==> src/rtl/key_access_controller_if.sv <==
// Attempt handshake and status bundle between the requester and the key access controller.
interface key_access_controller_if #(
  parameter int PW_W = 32,
  parameter int FC_W = 2
);
  logic            pw_valid;
  logic [PW_W-1:0] pw_data;
  logic            pw_ready;
  logic            access_granted;
  logic            locked;
  logic [FC_W-1:0] fail_count;

  modport master (
    output pw_valid, pw_data,
    input  pw_ready, access_granted, locked, fail_count
  );

  modport slave (
    input  pw_valid, pw_data,
    output pw_ready, access_granted, locked, fail_count
  );
endinterface

==> src/rtl/key_access_controller.sv <==
// Password check front-end for the key stage: one-cycle grant strobe, failed-attempt lockout,
// and the captured attempt wiped after every comparison.
module key_access_controller #(
  parameter int              PW_W           = 32,
  parameter logic [PW_W-1:0] PASSWORD       = 32'hCAFEF00D,
  parameter int              MAX_FAILS      = 3,
  parameter int              LOCKOUT_CYCLES = 16
) (
  input logic                  clk,
  input logic                  rst_n,
  key_access_controller_if.slave bus
);
  localparam int FC_W  = $clog2(MAX_FAILS + 1);
  localparam int TMR_W = $clog2(LOCKOUT_CYCLES + 1);

  typedef enum logic [1:0] {IDLE, CHECK, GRANT, LOCKED} state_t;

  state_t           state_q, state_d;
  logic [PW_W-1:0]  attempt_q, attempt_d;
  logic [FC_W-1:0]  fail_q, fail_d;
  logic [TMR_W-1:0] timer_q, timer_d;

  always_ff @(posedge clk) begin
    if (!rst_n) begin
      state_q   <= IDLE;
      attempt_q <= '0;
      fail_q    <= '0;
      timer_q   <= '0;
    end else begin
      state_q   <= state_d;
      attempt_q <= attempt_d;
      fail_q    <= fail_d;
      timer_q   <= timer_d;
    end
  end

  // The attempt only lives for the CHECK cycle; it is cleared whatever the comparison decides.
  always_comb begin
    state_d   = state_q;
    attempt_d = attempt_q;
    fail_d    = fail_q;
    timer_d   = timer_q;
    case (state_q)
      IDLE: begin
        if (bus.pw_valid) begin
          attempt_d = bus.pw_data;
          state_d   = CHECK;
        end
      end
      CHECK: begin
        attempt_d = '0;
        if (attempt_q == PASSWORD) begin
          fail_d  = '0;
          state_d = GRANT;
        end else if (int'(fail_q) + 1 < MAX_FAILS) begin
          fail_d  = fail_q + FC_W'(1);
          state_d = IDLE;
        end else begin
          fail_d  = FC_W'(MAX_FAILS);
          timer_d = TMR_W'(LOCKOUT_CYCLES);
          state_d = LOCKED;
        end
      end
      GRANT: begin
        state_d = IDLE;
      end
      LOCKED: begin
        timer_d = timer_q - TMR_W'(1);
        if (timer_q == TMR_W'(1)) begin
          fail_d  = '0;
          state_d = IDLE;
        end
      end
      default: begin
        state_d = IDLE;
      end
    endcase
  end

  // Status outputs decode state only, so pw_data never reaches access_granted combinationally.
  assign bus.pw_ready       = rst_n && (state_q == IDLE);
  assign bus.access_granted = (state_q == GRANT);
  assign bus.locked         = (state_q == LOCKED);
  assign bus.fail_count     = fail_q;
endmodule

==> src/flat_wrapper.sv <==
// flat-port wrapper written by rule: the top's interface ports become plain ports
module key_access_controller_flat 
#(
  parameter int              PW_W           = 32,
  parameter logic [PW_W-1:0] PASSWORD       = 32'hCAFEF00D,
  parameter int              MAX_FAILS      = 3,
  parameter int              LOCKOUT_CYCLES = 16
)
  (clk, rst_n, bus_pw_valid, bus_pw_data, bus_pw_ready, bus_access_granted, bus_locked, bus_fail_count);
  key_access_controller_if #(.PW_W(PW_W), .FC_W(($clog2(MAX_FAILS + 1)))) bus_i ();
  input logic clk;
  input logic rst_n;
  input wire logic [$bits(bus_i.pw_valid)-1:0] bus_pw_valid;
  input wire logic [$bits(bus_i.pw_data)-1:0] bus_pw_data;
  output wire logic [$bits(bus_i.pw_ready)-1:0] bus_pw_ready;
  output wire logic [$bits(bus_i.access_granted)-1:0] bus_access_granted;
  output wire logic [$bits(bus_i.locked)-1:0] bus_locked;
  output wire logic [$bits(bus_i.fail_count)-1:0] bus_fail_count;
  assign bus_i.pw_valid = bus_pw_valid;
  assign bus_i.pw_data = bus_pw_data;
  assign bus_pw_ready = bus_i.pw_ready;
  assign bus_access_granted = bus_i.access_granted;
  assign bus_locked = bus_i.locked;
  assign bus_fail_count = bus_i.fail_count;
  key_access_controller #(.PW_W(PW_W), .PASSWORD(PASSWORD), .MAX_FAILS(MAX_FAILS), .LOCKOUT_CYCLES(LOCKOUT_CYCLES)) u_core (.clk(clk), .rst_n(rst_n), .bus(bus_i));
endmodule
==> config.mk <==
export PLATFORM = asap7
export DESIGN_NAME = key_access_controller_flat
export DESIGN_NICKNAME = d
export VERILOG_FILES = /design/src/rtl/key_access_controller_if.sv /design/src/rtl/key_access_controller.sv /design/src/flat_wrapper.sv
export SDC_FILE = /design/constraint.sdc
export NUM_CORES = 1
export LEC_CHECK = 0
export BUFFER_PORTS_ARGS = -buffer_cell BUFx2_ASAP7_75t_R
export CAP_MARGIN = 15
export CORE_MARGIN = 1
export CORE_UTILIZATION = 50
export CORNER = BC
export CTS_BUF_LIST = BUFx4_ASAP7_75t_R
export DETAILED_ROUTE_END_ITERATION = 7
export GPL_TIMING_DRIVEN = 1
export PLACE_DENSITY = 0.74
export SYNTH_ARGS = -nofsm -noshare
export SYNTH_HDL_FRONTEND = slang
export SYNTH_SLANG_ARGS = --single-unit
==> constraint.sdc <==
# times in ps, capacitances in fF
create_clock -name clk -period 196 [get_ports clk]
set_input_delay 19.6 -clock clk [delete_from_list [all_inputs] [get_ports clk]]
set_output_delay 19.6 -clock clk [all_outputs]
set_load 1 [all_outputs]
==> impl_metrics.toml, run 1 <==
[run_status]
outcome = "finished clean"

[clock_network]
htreeDepth = 2
cts_resized = 0
cts_tree = "built"
cts_sinks = 41
cts_buffer_depth = 2
clk_pin_slew_ps = 17
ctsRootBufferMaster = "BUFx4"
cts_setup_buffers = 0
clock_latency_ps = 41
hold_buffers = 0
cts_buffers = 5

[final_layout]
antennaDiodeCount = 0
area_growth_pct = 16.99
drive_above_1_share = 0.4303
final_nets = 280
final_cells = 296

[logic_synthesis]
yosysTopAreaCell = "DFFHQNx1"
synth_flop_cell = "DFFHQNx1"
synth_comb_area_leader = "compound AO/OA/AOI/OAI gates"
syn_inst = 206
synthAdderAreaFrac = 0
synth_area_leaders = "DFFHQNx1 44%, AO22x1 15%, AND2x2 11%, INVx1 6.1%, OA21x2 3.0%"
synth-async-reset-ratio = 0
synth_cell_type_count = 25
synth_xor_area_frac = 0.02366
synth-warning-count = 1
ys_ff_latch = 41
synth_top_area_frac = 0.4409
ys_seq_area_frac = 0.4409
synth_area_sq_um = 27.12
synthSimpleGateAreaFrac = 0.1892
syn_nets = 241
synth.most_common_cell = "DFFHQNx1"
yosys-top-cells-count = "41 x DFFHQNx1, 38 x INVx1, 34 x AND2x2"
avgSynthCellArea_sq_um = 0.1316
synth_compound_area_frac = 0.2473

[floorplan]
row_count = 26
die_h_microns = 9.364
die_w_microns = 9.364
ios = 40
initial_core_util = 0.5299
coreArea_sq_um = 51.18
dieArea_sq_um = 87.68

[critical_path]
critPathCaptureType = "flip-flop"
cp_num_buf_inv = 0
crit_fanout = 5
cpPeakStageDelay_ps = 39
critPathArrivalTime_ps = 214
critical_path_class = "reg -> reg"
path_cells = "OR4x1, OR5x1, OR3x2, OAI21x1, OA211x2"
rrSetupSlack_ps = 16
critPathRequiredTime_ps = 229
crit_family = "simple AND/OR/NAND/NOR gates"
cp-start-kind = "flip-flop"
cp_slowest_cell = "DFFHQNx1"

[sta]
hold_slack_ps = 2.240
finClkSkew_ps = 2.432
tns_ps = 0
rsz0062_at_grt = "false"
min_period_ps = 180.1
max_freq_mhz = 5552
hold_viol = 0
finalSetupViolCount = 0
fin_crit_sh = 0.9190
maxSlewHeadroom = 0.7951
slew_viol_final = 0
tightestPinTransition_ps = 65.58

[power_and_ir_drop]
p_per_area_nw_per_um2 = 18880
p_leak_nw = 18.61
ir_drop_mv = 3.576

[detailed_routing]
wl_per_cell_microns = 1.473
routed_wl_microns = 436
vias = 1797
firstDrtPassIters = 2
viasPerCell = 6.071
drtIter0Drc = 36
ant_nets = 0
drcViolationCount = 0

[min_path]
holdCritPathClass = "in -> reg"

[place]
dpl.hpwl_microns = 319.5
place.port_buffers = 39
dp_cells = 290
gp_congestion = 0.5309

[global_route]
grt_max_degree = 34
grt_usage = 0.06591
grt_pass1_vias = 1751
gr-total-overflow = 0
grt_pass1_wl_microns = 742

[run]
maxCapViolCount = 0
[area by class of cell]
cell class,instances,area [sq um]
Clock buffer,5,0.5103
Multi-Input combinational cell,114,12.48
Fill cell,294,19.45
Tap cell,52,1.516
Timing Repair Buffer,44,3.455
Sequential cell,41,11.96
Clock inverter,1,0.05832
Inverter,39,1.750
[layout by cell type (no fill, tap or decap), types with 2 or more instances in the layout]
cell type	n
BUFx4	5
DFFHQNx1	41
BUFx3	2
AND2x2	34
BUFx2	39
AO22x1	32
NAND2x1	2
INVx1	38
OAI21x1	4
BUFx6f	3
AND3x1	3
OA21x2	8
OR3x1	2
XNOR2x2	4
OA211x2	6
OR4x1	5
AND4x1	4
NOR2x1	3
[registers in the layout, summed over array words and instances, names as in the netlist]
| register | flops |
|---|---|
| u_core.bus.fail_count | 2 |
| u_core.timer_q | 5 |
| u_core.attempt_q | 32 |
| u_core.state_q | 2 |
[per-layer routing]
layer / share of wire / global-route usage / wire length [microns]
M2: 0.40 / 0.1388 / 176
M3: 0.44 / 0.1213 / 194
M4: 0.087 / 0.03610 / 38
M5: 0.060 / 0.02790 / 26
M6: 0 / 0 / 0
M7: 0 / 0 / 0
[path summary, 6_finish.rpt]
kind	start	endpoint	depth (start not counted)
min reg2reg	u_core.bus.fail_count[0]	u_core.bus.fail_count[1]	2
max	u_core.attempt_q[22]	u_core.timer_q[3]	5
min	bus_pw_data[10]	u_core.attempt_q[10]	3
max reg2reg	u_core.attempt_q[22]	u_core.timer_q[3]	5
[report_power, final]
part           internal, mW  total, mW  switching (mW)  leakage [nW]
clock                0.0631      0.156          0.0931         0.413
combinational        0.0558     0.0974          0.0416          11.5
sequential            0.335      0.345         0.00996          6.69
total                 0.454      0.599           0.145          18.6
[through the flow]
stage	power, mW	instance area [sq um]	utilization	setup WS, ps
4_1_cts	0.6028	31.73	0.6199	16.52
6_report	0.5989	31.73	0.6199	15.88
2_1_floorplan	0.4298	27.12	-	19.59
5_1_grt	0.6147	31.73	0.6199	12.11
3_5_place_dp	0.4540	31.16	0.6088	12.57
3_3_place_gp	0.4533	31.16	0.6088	14.62
[kinds of logic after synthesis]
logic type             Yosys count
buffers and inverters           51
AO/OA/AOI/OAI                   54
AND/OR/NAND/NOR                 56
flip-flops                      41
XOR/XNOR                         4
[worst min-delay path: stages]
cell and delay (ps):
BUFx2 10, AO22x1 14, AND2x2 13
Note: power is estimated with default switching activity, not from simulation.
==> run 2: changes to the inputs <==
Settings changed: BUFFER_PORTS_ARGS -buffer_cell BUFx2_ASAP7_75t_R to not set, DONT_BUFFER_PORTS set to 1, PLACE_DENSITY 0.74 to 0.68.
==> run 2 against run 1 <==
First-iteration DRC count decreased by 47%. Sequential share of layout area up 0.46 points. Clock power up 13%.
==> impl_metrics.toml, run 2 (synthesized netlist as in run 1, its figures left out) <==
[run_status]
outcome = "finished clean"

[sta]
hold_slack_ps = 2.032
slew_viol_final = 0
finalSetupViolCount = 0
max_freq_mhz = 5533
maxSlewHeadroom = 0.6968
finClkSkew_ps = 2.673
tns_ps = 0
hold_viol = 0
fin_crit_sh = 0.9221
min_period_ps = 180.7
tightestPinTransition_ps = 97.03
rsz0062_at_grt = "false"

[critical_path]
critPathRequiredTime_ps = 230
cp-start-kind = "flip-flop"
path_cells = "OR4x1, OR5x1, OR3x2, OAI21x1, OA211x2"
cp_num_buf_inv = 0
critPathCaptureType = "flip-flop"
cp_slowest_cell = "DFFHQNx1"
crit_family = "simple AND/OR/NAND/NOR gates"
crit_fanout = 5
critPathArrivalTime_ps = 215
cpPeakStageDelay_ps = 40
critical_path_class = "reg -> reg"

[global_route]
busiest_layer = "M3"
grtUsagem3 = 0.1389
grt_usage = 0.06920
gr-total-overflow = 0
m4_usage = 0.03094
grt_pass1_vias = 1911
grt_util_m2 = 0.1380
grt_pass1_wl_microns = 775
grt_max_degree = 41

[place]
place.port_buffers = 0
gp_congestion = 0.5631
dp_cells = 251
place_area_sq_um = 28.14
dpl.hpwl_microns = 334.1

[final_layout]
final_common_cell = "DFFHQNx1"
regArea_sq_um = 11.96
multiInputGateArea_sq_um = 12.48
drive_above_1_share = 0.4232
final_nets = 275
largest_reg_flops = 32
regMostFlops = "u_core.attempt_q"
reg_top3 = "u_core.attempt_q (32), u_core.timer_q (5)"
design_area_sq_um = 31.35
antennaDiodeCount = 0
final_cells = 293
n_fill_cell = 270
area_growth_pct = 15.59
layout_common_cells = "41 x DFFHQNx1, 38 x INVx1, 34 x AND2x2, 34 x BUFx2, 32 x AO22x1"

[clock_network]
cts_buffer_depth = 2
ctsRootBufferMaster = "BUFx4"
clk_pin_slew_ps = 17
cts_sinks = 41
cts_buffers = 5
cts_resized = 0
cts_tree = "built"
clock_latency_ps = 42
cts_setup_buffers = 0
htreeDepth = 2

[floorplan]
die_w_microns = 9.364
coreArea_sq_um = 51.18
die_h_microns = 9.364
row_count = 26
initial_core_util = 0.5299
ios = 40
dieArea_sq_um = 87.68

[power_and_ir_drop]
p_per_area_nw_per_um2 = 19630
p_leak_nw = 18.23
p_total_mw = 0.6154
ir_drop_mv = 4.288

[detailed_routing]
m2Wirelength_microns = 184
m3WireLength_microns = 222
ant_nets = 0
wl_per_cell_microns = 1.597
drtIter0Drc = 19
routed_wl_microns = 468
firstDrtPassIters = 4
vias = 1759
viasPerCell = 6.003
wl_m4_microns = 33
drcViolationCount = 0

[min_path]
holdCritPathClass = "in -> reg"

[run]
maxCapViolCount = 0
run 2: worst paths after layout:
path	from	end	slack, ps	cells after the start
max	u_core.attempt_q[23]	u_core.timer_q[3]	15	5
min	bus_pw_data[0]	u_core.attempt_q[0]	2	3
max reg2reg	u_core.attempt_q[23]	u_core.timer_q[3]	15	5
min reg2reg	u_core.bus.fail_count[0]	u_core.bus.fail_count[1]	49	2
run 2: power breakdown:
part	leakage [nW]	internal, mW	switching [mW]	total [mW]
clock	0.522	0.0766	0.0996	0.176
sequential	6.69	0.335	0.00993	0.345
combinational	11.0	0.0530	0.0414	0.0944
total	18.2	0.464	0.151	0.615
run 2: layout make-up:
| cell class | count | share of cell area |
|---|---|---|
| multi-input combinational | 114 | 0.3981 |
| sequential | 41 | 0.3814 |
| timing repair buffer | 39 | 0.09302 |
| inverter | 39 | 0.05581 |
| tap | 52 | 0.04837 |
| clock buffer | 6 | 0.01953 |
| clock inverter | 2 | 0.003721 |
run 2: tightest hold or removal path, delay by kind of cell:
kind | cells | cell delay, ps
and+or+nand+nor | 1 | 13
buffers and inverters | 1 | 10
AOI/OAI and AO/OA | 1 | 14
run 2: timing repair:
action | in CTS | in global routing
hold buffers | 34 | 0
hold endpoints to repair | 41 | 0
setup endpoints to repair | 0 | 0
run 2: metal layers:
metal	vias up	part of all wire
M1	755	-
M2	890	0.39
M3	88	0.47
M4	26	0.071
M5	0	0.058
M6	0	0
M7	-	0
run 2: through the flow:
step	setup slack, ps	utilization
floorplan	19.59	-
global placement	14.45	0.5499
finish	15.28	0.6125
CTS	14.93	0.6125
detailed placement	12.33	0.5499
global route	11.44	0.6125
==> run 3: changes to the inputs <==
--- a/config.mk
+++ b/config.mk
@@ -7,2 +7,3 @@
 export LEC_CHECK = 0
+export ABC_AREA = 1
 export CAP_MARGIN = 15
--- a/constraint.sdc
+++ b/constraint.sdc
@@ -4,2 +4,2 @@
 set_output_delay 19.6 -clock clk [all_outputs]
-set_load 1 [all_outputs]
+set_load 2 [all_outputs]
==> run 3 against run 2 <==
Via count rose by 16%. Cell count up 18%. Hold slack worse by 1.2 ps. Die area is 11% higher. Largest cell class unchanged. Flip-flop and latch count unchanged. Core utilization decreased by 1.8 points. Critical path depth is the same. Register-to-register slack gained 7 ps. Largest power group unchanged. Global-route usage decreased by 0.34 points.
==> impl_metrics.toml, run 3 <==
[run_status]
outcome = "finished clean"

[logic_synthesis]
synth-async-reset-ratio = 0
synth_cell_type_count = 19
synth_area_leaders = "DFFHQNx1 39%, AO22x1 14%, AND2x2 10%, NAND2x1 7.7%, NOR2x1 7.1%"
synth_area_sq_um = 30.84
ys_seq_area_frac = 0.3877
yosysTopAreaCell = "DFFHQNx1"
synth-warning-count = 1
synth.most_common_cell = "INVx1"
avgSynthCellArea_sq_um = 0.1209
synth_top_area_frac = 0.3877
synth_flop_cell = "DFFHQNx1"
yosys-top-cells-count = "43 x INVx1, 41 x DFFHQNx1, 37 x AND2x2"
syn_nets = 290
syn_inst = 255
ys_ff_latch = 41

[sta]
tns_ps = 0
min_period_ps = 174.0
tightestPinTransition_ps = 102.2
max_freq_mhz = 5746
finalSetupViolCount = 0
rsz0062_at_grt = "false"
hold_viol = 0
finClkSkew_ps = 2.399
maxSlewHeadroom = 0.6806
slew_viol_final = 0
fin_crit_sh = 0.8879

[critical_path]
cp-start-kind = "flip-flop"
critPathArrivalTime_ps = 210
critical_path_class = "reg -> reg"
critPathCaptureType = "flip-flop"
cp_slowest_cell = "DFFHQNx1"
path_cells = "AND3x1, BUFx3, AO22x1, AND2x2, BUFx2"
crit_fanout = 32
cpPeakStageDelay_ps = 66
critPathRequiredTime_ps = 232

[final_layout]
largest_reg_flops = 32
reg_top3 = "u_core.attempt_q (32), u_core.timer_q (5)"
final_cells = 345
area_growth_pct = 13.43
final_common_cell = "INVx1"
fin_util = 0.5950
final_nets = 323
regMostFlops = "u_core.attempt_q"
antennaDiodeCount = 0
layout_common_cells = "43 x INVx1, 41 x DFFHQNx1, 37 x AND2x2, 33 x BUFx2, 32 x AO22x1"
drive_above_1_share = 0.3149

[floorplan]
die_w_microns = 9.853
ios = 40
coreArea_sq_um = 58.79
die_h_microns = 9.853
initial_core_util = 0.5246
dieArea_sq_um = 97.08
row_count = 28

[global_route]
grt_pass1_wl_microns = 840
grt_max_degree = 36
gr-total-overflow = 0
grt_pass1_vias = 1972
grt_usage = 0.06580

[place]
dpl.hpwl_microns = 352
dp_cells = 304
place.port_buffers = 0
gp_congestion = 0.5384

[clock_network]
cts_setup_buffers = 0
clk_pin_slew_ps = 19
cts_buffers = 5
ctsRootBufferMaster = "BUFx4"
htreeDepth = 2
cts_tree = "built"
cts_buffer_depth = 2
cts_resized = 0
hold_buffers = 33
cts_sinks = 41
clock_latency_ps = 42

[power_and_ir_drop]
p_leak_nw = 19.78
p_total_mw = 0.6227
p_per_area_nw_per_um2 = 17800
ir_drop_mv = 3.797

[detailed_routing]
ant_nets = 0
drtIter0Drc = 42
routed_wl_microns = 493
viasPerCell = 5.936
drcViolationCount = 0
firstDrtPassIters = 2
wl_per_cell_microns = 1.429
vias = 2048

[min_path]
holdCritPathClass = "in -> reg"

[run]
maxCapViolCount = 0
-- run 3: changes by cell type after synthesis, moves of 4 or more --
cell | previous run | this run
AOI21x1 | 1 | 10
NAND2x1 | 2 | 27
XNOR2x2 | 4 | 0
INVx1 | 38 | 43
OA211x2 | 6 | 0
OR4x1 | 5 | 0
AO21x1 | 1 | 8
OA21x2 | 8 | 2
NOR2x1 | 3 | 25
-- run 3: path summary, 6_finish.rpt --
| path | slack, ps | start | depth (start not counted) | end |
|---|---|---|---|---|
| worst min-delay path | 0.8 | bus_pw_data[10] | 3 | u_core.attempt_q[10] |
| worst max-delay path | 22 | u_core.state_q[1] | 5 | u_core.attempt_q[7] |
| worst max register to register | 22 | u_core.state_q[1] | 5 | u_core.attempt_q[7] |
| worst min register to register | 44 | u_core.bus.fail_count[0] | 2 | u_core.bus.fail_count[0] |
-- run 3: critical path: cells and delay by family, from the launching register on --
family | cells | cell delay [ps]
flops | 1 | 66
compound gates | 1 | 20
simple gates | 2 | 39
buf+inv | 2 | 41
-- run 3: report_power, final --
part	internal (mW)	switching (mW)
Combinational	0.0536	0.0489
Clock	0.0664	0.107
Sequential	0.334	0.0126
Total	0.454	0.169
-- run 3: per-stage QoR --
stage,setup WS (ps),cell area [sq um],hold slack [ps]
floorplan,42.67,30.84,35.33
global placement,30.06,31.89,23.68
detailed placement,28.88,31.89,23.64
CTS,23.09,34.98,0.5755
global route,16.67,34.98,0.2637
finish,21.97,34.98,0.7938
-- run 3: final cells by class --
class / instances / area [sq um]
multi-input cells: 157 / 15.86
clock inverters: 3 / 0.1750
clock buffers: 5 / 0.5103
repair buffers: 38 / 2.843
fillers: 324 / 23.81
well taps: 56 / 1.633
flip-flops and latches: 41 / 11.96
inverters: 45 / 1.997
-- run 3: kinds of logic (layout without fill, tap and decap cells) --
group	after synthesis	in the layout	synth area share
AND/OR/NAND/NOR	97	97	0.2813
AO/OA/AOI/OAI	60	60	0.2331
buffers and inverters	57	91	0.09787
flip-flops	41	41	0.3877
-- run 3: layer usage --
layer | share of wire | global-route usage | vias to the layer above | wire length [microns]
M1 | - | - | 871 | -
M4 | 0.067 | 0.02663 | 28 | 33
M6 | 0 | 0 | 0 | 0
M7 | 0 | 0 | - | 0
M3 | 0.46 | 0.1275 | 86 | 229
M2 | 0.41 | 0.1412 | 1063 | 204
M5 | 0.053 | 0.02602 | 0 | 26
